[config.mk]
export PLATFORM = ihp-sg13g2
export DESIGN_NAME = instruction_fetch
export DESIGN_NICKNAME = d
export VERILOG_FILES = /design/src/rtl/fetch_pkg.sv /design/src/rtl/fetch_fifo.sv /design/src/rtl/instruction_fetch.sv
export SDC_FILE = /design/constraint.sdc
export NUM_CORES = 1
export LEC_CHECK = 0
export ABC_AREA = 1
export BUFFER_PORTS_ARGS = -buffer_cell sg13g2_buf_1
export CAP_MARGIN = 20
export CELL_PAD_IN_SITES_DETAIL_PLACEMENT = 1
export CELL_PAD_IN_SITES_GLOBAL_PLACEMENT = 1
export CORE_ASPECT_RATIO = 1.75
export CORE_UTILIZATION = 39
export CTS_CLUSTER_DIAMETER = 150
export DETAILED_ROUTE_END_ITERATION = 8
export MAX_ROUTING_LAYER = Metal4
export PLACE_DENSITY_LB_ADDON = 0.1
export RECOVER_POWER = 100
export SLEW_MARGIN = 40
export SYNTH_ARGS = -nofsm -noshare
export SYNTH_HDL_FRONTEND = slang
export SYNTH_HIERARCHICAL = 1
export SYNTH_SLANG_ARGS = --single-unit
[constraint.sdc]
create_clock -name clk -period 2 [get_ports clk]
set_input_delay 0.2 -clock clk [delete_from_list [all_inputs] [get_ports clk]]
set_output_delay 0.2 -clock clk [all_outputs]
set_load 0.02 [all_outputs]
[src/rtl/fetch_pkg.sv]
// Shared types and constants for the instruction fetch sequencer.
package fetch_pkg;

    // Fetch sequencer states: BOOT loads the reset PC, RUN fetches, FLUSH absorbs a redirect.
    typedef enum logic [1:0] {
        BOOT  = 2'd0,
        RUN   = 2'd1,
        FLUSH = 2'd2
    } fetch_state_t;

    localparam int          INSTR_BYTES        = 4;
    localparam logic [31:0] DEFAULT_RESET_ADDR = 32'h0000_0000;

    // One buffered instruction: the address it was fetched from plus the word itself.
    typedef struct packed {
        logic [31:0] pc;
        logic [31:0] instr;
    } fetch_entry_t;

    // Clear the byte offset so fetch always restarts on a word boundary.
    function automatic logic [31:0] align_word(input logic [31:0] addr);
        return {addr[31:2], 2'b00};
    endfunction

endpackage

[src/rtl/fetch_fifo.sv]
// Small synchronous FIFO holding fetched {pc, instr} pairs; head is read from registered storage.
module fetch_fifo #(
    parameter int DEPTH = 2,
    parameter int WIDTH = 64,
    localparam int AW   = $clog2(DEPTH),
    localparam int CW   = AW + 1
) (
    input  logic             clk,
    input  logic             reset,
    input  logic             push,
    input  logic [WIDTH-1:0] push_data,
    input  logic             pop,
    input  logic             flush,
    output logic [CW-1:0]    count,
    output logic             head_valid,
    output logic [WIDTH-1:0] head_data
);

    logic [AW-1:0]    wr_ptr_reg;
    logic [AW-1:0]    rd_ptr_reg;
    logic [CW-1:0]    count_reg;
    logic [WIDTH-1:0] entries [DEPTH];
    logic             pop_eff;
    logic             push_eff;

    // Popping an empty buffer is a no-op; a push into a full buffer only lands if a pop frees a slot.
    assign pop_eff  = pop && (count_reg != '0);
    assign push_eff = push && ((count_reg != CW'(DEPTH)) || pop_eff);

    genvar gi;
    generate
        for (gi = 0; gi < DEPTH; gi++) begin : g_entry
            logic [WIDTH-1:0] entry_reg;

            // Each slot captures the pushed word when the write pointer selects it.
            always_ff @(posedge clk) begin
                if (push_eff && (wr_ptr_reg == AW'(gi))) begin
                    entry_reg <= push_data;
                end
            end

            assign entries[gi] = entry_reg;
        end
    endgenerate

    // Pointer and occupancy bookkeeping; flush empties the buffer in one edge.
    always_ff @(posedge clk) begin
        if (reset || flush) begin
            wr_ptr_reg <= '0;
            rd_ptr_reg <= '0;
            count_reg  <= '0;
        end else begin
            if (push_eff) begin
                wr_ptr_reg <= wr_ptr_reg + AW'(1);
            end
            if (pop_eff) begin
                rd_ptr_reg <= rd_ptr_reg + AW'(1);
            end
            case ({push_eff, pop_eff})
                2'b10:   count_reg <= count_reg + CW'(1);
                2'b01:   count_reg <= count_reg - CW'(1);
                default: count_reg <= count_reg;
            endcase
        end
    end

    assign count      = count_reg;
    assign head_valid = (count_reg != '0);
    assign head_data  = entries[rd_ptr_reg];

endmodule

[src/rtl/instruction_fetch.sv]
// Fetch sequencer: steers the external PC register, issues memory reads, buffers results for decode.
module instruction_fetch
    import fetch_pkg::*;
#(
    parameter logic [31:0] RESET_ADDR = DEFAULT_RESET_ADDR,
    parameter int          FIFO_DEPTH = 2
) (
    input  logic        clk,
    input  logic        reset,
    input  logic [31:0] pc_q,
    output logic [31:0] pc_next,
    output logic        imem_req,
    output logic [31:0] imem_addr,
    input  logic        imem_ready,
    input  logic [31:0] imem_rdata,
    input  logic        redirect_valid,
    input  logic [31:0] redirect_target,
    output logic        inst_valid,
    input  logic        inst_ready,
    output logic [31:0] inst_data,
    output logic [31:0] inst_pc,
    output logic        misalign_err
);

    localparam int CW = $clog2(FIFO_DEPTH) + 1;
    localparam int OW = CW + 1;

    fetch_state_t state_reg;
    logic         inflight_reg;
    logic [31:0]  tag_reg;
    logic         misalign_reg;

    logic [CW-1:0] fifo_count;
    logic          fifo_valid;
    fetch_entry_t  fifo_head;
    fetch_entry_t  push_entry;
    logic          redirect_take;
    logic          pop;
    logic          accept;
    logic          push;
    logic [OW-1:0] occupancy;

    // Redirects are only honoured once the PC has been seeded, i.e. outside BOOT.
    assign redirect_take = redirect_valid && (state_reg != BOOT) && !reset;
    assign pop           = fifo_valid && inst_ready;

    // Slots already claimed: buffered entries plus a read in flight, minus the one leaving now.
    assign occupancy = OW'(fifo_count) + OW'(inflight_reg) - OW'(pop);

    assign imem_req  = !reset && (state_reg == RUN) && !redirect_valid
                       && (occupancy < OW'(FIFO_DEPTH));
    assign imem_addr = pc_q;
    assign accept    = imem_req && imem_ready;

    // Returned data lands one cycle after acceptance unless a redirect has invalidated it.
    assign push       = inflight_reg && !redirect_take && (state_reg != FLUSH);
    assign push_entry = '{pc: tag_reg, instr: imem_rdata};

    // Next-PC mux: reset/boot seed, then redirect, then sequential advance, else hold.
    always_comb begin
        pc_next = pc_q;
        if (reset || (state_reg == BOOT)) begin
            pc_next = RESET_ADDR;
        end else if (redirect_take) begin
            pc_next = align_word(redirect_target);
        end else if (accept) begin
            pc_next = pc_q + 32'(INSTR_BYTES);
        end
    end

    // Sequencer state, in-flight tracking and the registered misalignment pulse.
    always_ff @(posedge clk) begin
        if (reset) begin
            state_reg    <= BOOT;
            inflight_reg <= 1'b0;
            tag_reg      <= '0;
            misalign_reg <= 1'b0;
        end else begin
            case (state_reg)
                BOOT:    state_reg <= RUN;
                RUN:     state_reg <= redirect_valid ? FLUSH : RUN;
                FLUSH:   state_reg <= redirect_valid ? FLUSH : RUN;
                default: state_reg <= BOOT;
            endcase
            inflight_reg <= accept;
            if (accept) begin
                tag_reg <= pc_q;
            end
            misalign_reg <= redirect_take && (redirect_target[1:0] != 2'b00);
        end
    end

    fetch_fifo #(
        .DEPTH (FIFO_DEPTH),
        .WIDTH ($bits(fetch_entry_t))
    ) u_fifo (
        .clk        (clk),
        .reset      (reset),
        .push       (push),
        .push_data  (push_entry),
        .pop        (pop && !redirect_take),
        .flush      (redirect_take),
        .count      (fifo_count),
        .head_valid (fifo_valid),
        .head_data  (fifo_head)
    );

    assign inst_valid   = fifo_valid;
    assign inst_data    = fifo_head.instr;
    assign inst_pc      = fifo_head.pc;
    assign misalign_err = misalign_reg;

endmodule

# After elaboration in Yosys (flattened, before gate mapping)

Cells that the tools add are included.

Register bits after elaboration: 168
Bits in latches: 0
Memory bits (writable): 0
ROM bits: 0
Input port bits: 101
Output and inout port bits: 131
Word-level logic and storage cells: 62
Memories: 0

Add/subtract/negate cells: 7
Multipliers: 0
Divide/modulo/power cells: 0
Magnitude comparators: 2
Eq/ne operators: 6
Shift operators: 0
Multiplexer cells: 9
Bitwise logic cells: 2
Reductions and logical operators: 27

Operators with widths:

| operator              | number |
|---|---|
| $mux 64               | 3 |
| $mux 32               | 3 |
| $add 32x3->32 const B | 1 |
| $logic_and 1x1->1     | 15 |
| $pmux 2 s2            | 2 |
| $reduce_bool 2->1     | 4 |
| $eq 2x1->1 const B    | 2 |
| $eq 2x2->1 const B    | 2 |
| $ne 2x2->1 const B    | 2 |
| $add 2x1->3           | 1 |
| $logic_not 1->1       | 3 |
| $logic_or 1x1->1      | 3 |
| $lt 3x2->1 const B    | 1 |
| $sub 3x1->3           | 1 |
| $add 1x1->1 const B   | 2 |
| $add 2x1->2 const B   | 1 |
| $ge 2x2->1 const B    | 1 |
| $logic_not 2->1       | 1 |
| $mux 2                | 1 |
| $not 1->2             | 1 |
| $reduce_or 2->1       | 1 |
| $sub 2x1->2 const B   | 1 |
| $not 1->1             | 1 |

# Longest topological paths before layout

Gate-level depths: netlist of run 1.

Depth after elaboration: 10
Depth in mapped cells: 17
Depth with buffers taken out: 17

# Cells and area by module

Netlist of run 1, hierarchy kept.

Modules (own cells, without submodules):

| module            | instances | cells each | area each (sq um) | seq. area each (sq um) |
|---|---|---|---|---|
| fetch_fifo        | 1         | 582        | 11387.2           | 6466.5 |
| instruction_fetch | 1         | 388        | 4628.0            | 1763.6 |

# Worst setup path before layout of run 1

OpenSTA, ideal clock, no wires.

Kind: register -> output
Start point: register u_fifo.count_reg[0] (netlist: u_fifo/count[0])
End point: output pc_next[28]
Data arrival time: 2.176 ns
Data required time: 1.800 ns
Slack: -0.376 ns
Cell stages (with the launch flop): 18
Buffers on the path: 0
Path through: dfrbpq_1 > inv_4 > nand2_1 > nand2_1 > nor2b_1 > nand2_1 > nand2_1 > nor2_2 > nand4_1 > nor3_2 > nand4_1 > nor2_2 > nand3_1 > nor2_2 > nand3_1 > o21ai_1 > nand2_1 > a21oi_1

Longest elaborated chain between the ends: 9
Elaborated cells on any way between the ends: 10
Classes of those cells: add/sub: 2; order compare: 1; mux: 3; reduce/logical: 4

RTL lines:

| element                | line                    | text |
|---|---|---|
| from (decl)            | fetch_fifo.sv:21        | `logic [CW-1:0] count_reg;` |
| from (signal assigned) | fetch_fifo.sv:60        | `2'b10: count_reg <= count_reg + CW'(1);` |
| from (signal assigned) | fetch_fifo.sv:61        | `2'b01: count_reg <= count_reg - CW'(1);` |
| from (signal assigned) | fetch_fifo.sv:62        | `default: count_reg <= count_reg;` |
| $reduce_bool 2->1      | fetch_fifo.sv:68        | `assign head_valid = (count_reg != '0);` |
| via inst_valid         | instruction_fetch.sv:18 | `output logic inst_valid,` |
| $logic_and 1x1->1      | instruction_fetch.sv:45 | `assign pop = fifo_valid && inst_ready;` |
| $sub 3x1->3            | instruction_fetch.sv:48 | `assign occupancy = OW'(fifo_count) + OW'(inflight_reg) - OW'(pop);` |
| $lt 3x2->1             | instruction_fetch.sv:51 | `&& (occupancy < OW'(FIFO_DEPTH));` |
| $logic_and 1x1->1      | instruction_fetch.sv:51 |  |
| via imem_req           | instruction_fetch.sv:12 | `output logic imem_req,` |
| $logic_and 1x1->1      | instruction_fetch.sv:53 | `assign accept = imem_req && imem_ready;` |
| $mux 32                | instruction_fetch.sv:66 | `end else if (accept) begin` |
| $mux 32                | instruction_fetch.sv:64 | `end else if (redirect_take) begin` |
| $mux 32                | instruction_fetch.sv:62 | `if (reset \|\| (state_reg == BOOT)) begin` |
| to (decl)              | instruction_fetch.sv:11 | `output logic [31:0] pc_next,` |

The timed path passes the listed nets, and every way through them passes these cells.

# Worst setup path in the final report of run 1

Start point: register u_fifo.count_reg[0] (netlist: u_fifo/count[0])
End point: output pc_next[30]

Longest elaborated chain between the ends: 9
Elaborated cells on any way between the ends: 10
Classes of those cells: add/sub: 2; order compare: 1; mux: 3; reduce/logical: 4

RTL lines:

| element                                                             | line |
|---|---|
| parallel branches: the longest is 2 deep, another holds $add 2x1->3 | - |
| $sub 3x1->3 (*)                                                     | instruction_fetch.sv:48 |
| $lt 3x2->1 (*)                                                      | instruction_fetch.sv:51 |
| $logic_and 1x1->1 (*)                                               | instruction_fetch.sv:51 |
| $logic_and 1x1->1 (*)                                               | instruction_fetch.sv:53 |
| $mux 32 (*)                                                         | instruction_fetch.sv:66 |
| $mux 32 (*)                                                         | instruction_fetch.sv:64 |
| $mux 32 (*)                                                         | instruction_fetch.sv:62 |

Every way passes the cells marked *.

==> qor.txt, run 1 <==
violated checks -> max-fanout violations, negative setup slack
Nets -> 1608
initial antenna violation count -> 0
# port buffers -> 231
Tcrit/Tclk final -> 1.303
Ant. Diodes -> 0
Cell Area, Synth -> 16020 sq um
combinational fraction of design power -> 0.127
most frequent cells in the layout -> 319 x buf_1, 176 x o21ai_1, 168 x tiehi
proportion of layout cells with a drive suffix above 1 -> 0.1414
synth unique cells -> 29
htree depth -> 5
vias in the first global route -> 8726
WL/cell -> 24.02 microns
Final Worst Setup Slack -> -0.6067 ns
Max Clock Freq -> 383.6 MHz
clk buf depth -> 3
CP required -> 1.80 ns
leakage power -> 1173 nW
global-route wire length before repair -> 57950 microns
Max Cap Violations -> 0
core box area -> 40390 sq um
worst slew pin tran -> 0.2750 ns
Area contributors post-synth -> dfrbpq_1 51%, o21ai_1 10%, mux2_1 7.3%
status -> finished, violations left
Setup crit start kind -> flop
FP Rows -> 70
pin count of the biggest net entering global routing -> 17
NetSw -> 0.001983 W
Avg Inst Size Synth -> 16.51 sq um
DRT antenna net count -> 0
Die ar. -> 57030 sq um
max FFs per register -> 128
endpoints failing hold -> 0
Final Setup Violations -> 28
Register Area -> 8234 sq um
CTS tree -> built
synth-to-layout area growth -> 31.81%
RePlAce Congestion -> 0.7065
biggest area consumer among synthesized cells -> dfrbpq_1
Initial Util -> 0.3965
Crit Path Max Fanout -> 4
routed wire length -> 36340 microns
Ports -> 232
Top FF cell, synth -> dfrbpq_1
Pwr per Cell Area -> 473.5 nW/um^2
synth warn -> 4
CTS Sinks -> 168
gr usage total -> 0.1207
maximum vdd drop -> 0.02353 V
Overflow after GRT -> 0
DP HPWL -> 28570 microns
clock buffer count from CTS -> 49
DRC -> 0
critical path type -> reg -> out
area share of the largest cell type after synthesis -> 0.5139
fill count -> 2873
switching fraction of total power -> 0.1984
Pint -> 0.008012 W
setup TNS -> -11.30 ns
worst hold-check path type -> in -> reg
die width -> 188.2 microns
Sequential Power Share -> 0.526
commonest non-fill, non-tap cell in the layout -> buf_1
CTS root buffer -> buf_8
Tap Cells -> 0
Slew HR -> 0.8903
CP Capture Type -> output port
area of the multi-input gates -> 5937 sq um
clk_skew -> 0.008925 ns
Clock power frac -> 0.347
CTS clk-pin slew, worst paths -> 0.03 ns
Critical Path AT -> 2.41 ns
vias -> 7673
hold_ws -> 0.02504 ns
Slew Limit Fails -> 0
synthesized instance count -> 970
DP Worst Slack -> -0.2243 ns
drt first pass iters -> 4
First DRT Iteration DRCs -> 309
via/cell ratio -> 5.071
post-synthesis register bit count -> 168
worst skew pair latency -> 0.37 ns
RSZ-0062 raised after global routing -> yes
sequential-to-total area share from yosys stat -> 0.5139
minimum clock period -> 2.607 ns
pins over their fanout limit -> 1
die height -> 303.1 microns
power by group through the flow:
stage	sequential, W	combinational (W)	clock, W
4_1_cts	0.00526	0.00129	0.00355
3_5_place_dp	0.00530	0.00125	0
6_report	0.00525	0.00127	0.00347
3_3_place_gp	0.00528	0.00123	0
2_1_floorplan	0.00525	0.000833	0
5_1_grt	0.00528	0.00142	0.00370
critical path, stage by stage (launching register included):
cell and delay (ns):
dfrbpq_2 0.20, buf_2 0.09, inv_2 0.02, nand3_1 0.09
nand2_1 0.06, nand2_2 0.06, nor2_2 0.07, nand4_1 0.17
nor3_2 0.16, buf_1 0.12, nand2_2 0.06, nor2_2 0.10
nand3_1 0.15, nor4_1 0.14, buf_2 0.13, nand4_1 0.10
xnor2_1 0.12, nand2_1 0.05, nand2_2 0.06, buf_8 0.08
through the flow:
| stage | instances | power, W | utilization | instance area [sq um] |
|---|---|---|---|---|
| after global routing | 1513 | 0.01040 | 0.5227 | 21110 |
| after detailed placement | 1414 | 0.006545 | 0.4672 | 18870 |
| after CTS | 1535 | 0.01009 | 0.5222 | 21090 |
| final | 1513 | 0.009997 | 0.5227 | 21110 |
| after global placement | 1414 | 0.006512 | 0.4672 | 18870 |
| after floorplan | 1136 | 0.006084 | - | 17270 |
cell usage after synthesis (3+ instances only):
cell / number
nand3_1: 20
xor2_1: 4
buf_4: 3
o21ai_1: 176
buf_1: 47
nand2_1: 151
nor2_1: 25
nor2_2: 3
inv_1: 122
dfrbpq_1: 168
nand4_1: 4
nor3_1: 8
mux2_1: 64
a21oi_1: 43
nand2b_1: 9
nor2b_1: 7
nand2_2: 51
xnor2_1: 6
buf_2: 7
inv_4: 4
buf_8: 20
a22oi_1: 13
buf_16: 7
cell type report:
cell class              instances  share of cell area
flip-flops and latches        168              0.3900
multi-input cells             590              0.2812
repair buffers                404              0.1636
clock buffers                  49             0.07125
tie cells                     168             0.05776
inverters                     126             0.03404
clock inverters                 8            0.002063
final timing paths:
check | start | endpoint | slack (ns) | cells past startpoint
worst min-delay path | imem_rdata[3] | u_fifo/g_entry[0].entry_reg[3] | 0.03 | 3
worst max-delay path | u_fifo/count[0] | pc_next[30] | -0.61 | 19
worst max register to register | u_fifo/count[0] | tag_reg[24] | 0.09 | 19
worst min register to register | u_fifo/g_entry[1].entry_reg[12] | u_fifo/g_entry[1].entry_reg[12] | 0.28 | 2
repair_timing:
| action | 4_1_cts | 5_1_grt |
|---|---|---|
| endpoints found under the setup margin | 27 | 59 |
| setup buffers | 54 | 10 |
| resized for setup | 44 | 46 |
| endpoints found under the hold margin | 14 | 3 |
| pin swaps | 11 | 12 |
| hold buffers | 11 | 2 |
cell families after synthesis:
kind of cell              count (synthesis)  synth area share
muxes                                    64           0.07251
AOI/OAI and AO/OA                       234            0.1346
DFF                                     168            0.5139
buffers and inverters                   210            0.1214
and+or+nand+nor                         282            0.1476
xor gates and xnor gates                 10          0.009063
other                                     2         0.0009063
metal layers:
layer,share of wire,routed length (microns),GRT usage
Metal2,0.55,19930,0.2259
Metal3,0.44,15850,0.1314
Metal4,0.015,561,0.001777
Metal5,0,0,-
(Power assumes the default switching activity.)
==> run 2: changes to the inputs <==
CORE_ASPECT_RATIO = not set   (was 1.75)
==> run 2 against run 1 <==
The flow still finishes with violations (max-fanout violations, negative setup slack). Largest power group unchanged. First-iteration DRC count down 12%. Core utilization is 0.13 points higher. Clock power about the same. Global-route usage rose by 0.29 points. Highest routed layer unchanged.
==> qor.txt, run 2 (synthesis results as in run 1) <==
status -> finished, violations left
violated checks -> max-fanout violations, negative setup slack
worst hold-check path type -> in -> reg
combinational fraction of design power -> 0.127
r2r setup slk -> 0 ns
Die ar. -> 56480 sq um
Pwr per Cell Area -> 472.6 nW/um^2
First DRT Iteration DRCs -> 271
DRT antenna net count -> 0
Final Setup Violations -> 25
drt first pass iters -> 4
CP Capture Type -> output port
die width -> 237.6 microns
commonest non-fill, non-tap cell in the layout -> buf_1
clk buf depth -> 3
Register Area -> 8234 sq um
CP required -> 1.80 ns
initial antenna violation count -> 0
minimum clock period -> 2.425 ns
Critical Path Slowest Stage Cell -> dfrbpq_2
Tcrit/Tclk final -> 1.213
utilization after layout -> 0.5240
CTS Sinks -> 168
WL/cell -> 24.26 microns
# port buffers -> 231
RSZ-0062 raised after global routing -> yes
vias -> 7773
CP endpoint -> pc_next[27]
placed instance area -> 18810 sq um
max FFs per register -> 128
endpoints failing hold -> 0
crit path launch -> u_fifo/count[1]
Max Clock Freq -> 412.3 MHz
Slew Limit Fails -> 0
DRC -> 0
DP Worst Slack -> -0.1339 ns
Worst Reg-to-Reg Cells -> 24
hold_ws -> 0.01982 ns
Overflow after GRT -> 0
largest stage delay on the critical path -> 0.21 ns
worst slew pin tran -> 0.2514 ns
DP HPWL -> 28310 microns
Final Power -> 0.01002 W
FP Rows -> 53
Crit Path Max Fanout -> 5
htree depth -> 5
pin count of the biggest net entering global routing -> 17
Nets -> 1628
die height -> 237.6 microns
vias in the first global route -> 8927
cell area after layout -> 21210 sq um
synth-to-layout area growth -> 32.45%
CTS clk-pin slew, worst paths -> 0.03 ns
Initial Util -> 0.3956
fill count -> 2853
global-route wire length before repair -> 59710 microns
clk_skew -> 0.008930 ns
CTS root buffer -> buf_8
core box area -> 40480 sq um
worst skew pair latency -> 0.37 ns
NetSw -> 0.002016 W
clock buffer count from CTS -> 49
Pint -> 0.008008 W
routed wire length -> 37190 microns
Sequential Power Share -> 0.524
RePlAce Congestion -> 0.7610
via/cell ratio -> 5.070
pins over their fanout limit -> 1
Ports -> 232
Max Cap Violations -> 0
Critical Path AT -> 2.23 ns
leakage power -> 1175 nW
Clock power frac -> 0.349
worst r2r src -> u_fifo/count[1]
Slew HR -> 0.8997
area of the multi-input gates -> 5989 sq um
Tap Cells -> 0
most frequent cells in the layout -> 340 x buf_1, 176 x o21ai_1, 168 x tiehi
maximum vdd drop -> 0.01023 V
gr usage total -> 0.1237
switching fraction of total power -> 0.2011
proportion of layout cells with a drive suffix above 1 -> 0.1481
Ant. Diodes -> 0
critical path type -> reg -> out
CTS tree -> built
r2r endpoint -> u_fifo/count[0]
Final Worst Setup Slack -> -0.4252 ns
critical path, cell by cell -> inv_4 -> nand2_2 -> nand2_2 -> nor2b_1 -> nand2_1 -> nand2_2 -> nor2_2 -> nand4_1 -> nor3_2 -> nand4_1 -> buf_4 -> nor2_2 -> nand3_1 -> nor2_2 -> nand3_1 -> buf_2 -> nand2b_1 -> nand3_1 -> o21ai_1 -> buf_2
Setup crit start kind -> flop
## run 2: cell types whose count changed in the layout (fill, tap and decap cells not counted), moves of 3 or more
cell,previous run,this run
nand2_1,138,133
a21oi_2,3,6
buf_8,50,42
buf_2,50,53
buf_4,5,12
buf_1,319,340
dlygate4sd3_1,13,10
nand2_2,64,69
a21oi_1,40,37
## run 2: worst max-delay path, delay by kind of cell, from the launching register on
kind | cells | cell delay [ns]
and+or+nand+nor | 15 | 1.23
AOI/OAI and AO/OA | 1 | 0.05
DFF | 1 | 0.21
buffers and inverters | 4 | 0.36
## run 2: worst min path at each step
stage                                                from                              end  depth (start not counted)
after CTS                                  imem_rdata[22]  u_fifo/g_entry[0].entry_reg[22]                          3
after global placement                        tag_reg[22]                      tag_reg[22]                          2
after detailed placement  u_fifo/g_entry[0].entry_reg[22]  u_fifo/g_entry[0].entry_reg[22]                          2
final                                  redirect_target[0]                     misalign_err                          3
after global routing                   redirect_target[0]                     misalign_err                          3
after floorplan                                     reset                       tag_reg[2]                          1
## run 2: what timing repair did
item,4_1_cts,5_1_grt
resized for setup,61,25
cloned,0,0
pin swaps,23,19
hold buffers,8,2
setup buffers,74,14
hold endpoints to repair,10,2
endpoints found under the setup margin,25,37
## run 2: area by class of cell
cell class | instances | area share
sequential | 168 | 0.3882
multi-input combinational | 590 | 0.2824
timing repair buffer | 424 | 0.1649
clock buffer | 49 | 0.07091
tie | 168 | 0.05748
inverter | 126 | 0.03413
clock inverter | 8 | 0.002053
## run 2: per-stage QoR
| stage | instances | setup TNS (ns) |
|---|---|---|
| 6_report | 1533 | -6.872 |
| 5_1_grt | 1533 | -12.51 |
| 4_1_cts | 1553 | -7.919 |
| 3_5_place_dp | 1416 | -1.042 |
| 3_3_place_gp | 1416 | -0.3570 |
| 2_1_floorplan | 1136 | -2.125 |
## run 2: power groups by stage
| stage | Sequential (W) | Clock, W | Combinational (W) |
|---|---|---|---|
| 6_report | 0.00525 | 0.00350 | 0.00127 |
| 5_1_grt | 0.00528 | 0.00373 | 0.00142 |
| 4_1_cts | 0.00526 | 0.00357 | 0.00129 |
| 3_5_place_dp | 0.00529 | 0 | 0.00125 |
| 3_3_place_gp | 0.00529 | 0 | 0.00123 |
| 2_1_floorplan | 0.00525 | 0 | 0.000833 |
## run 2: metal layers
metal   GRT usage  wire (microns)  share of wire
Metal4   0.004349             421          0.011
Metal2     0.2109           19210           0.52
Metal3     0.1486           17560           0.47
Metal5          -               0              0
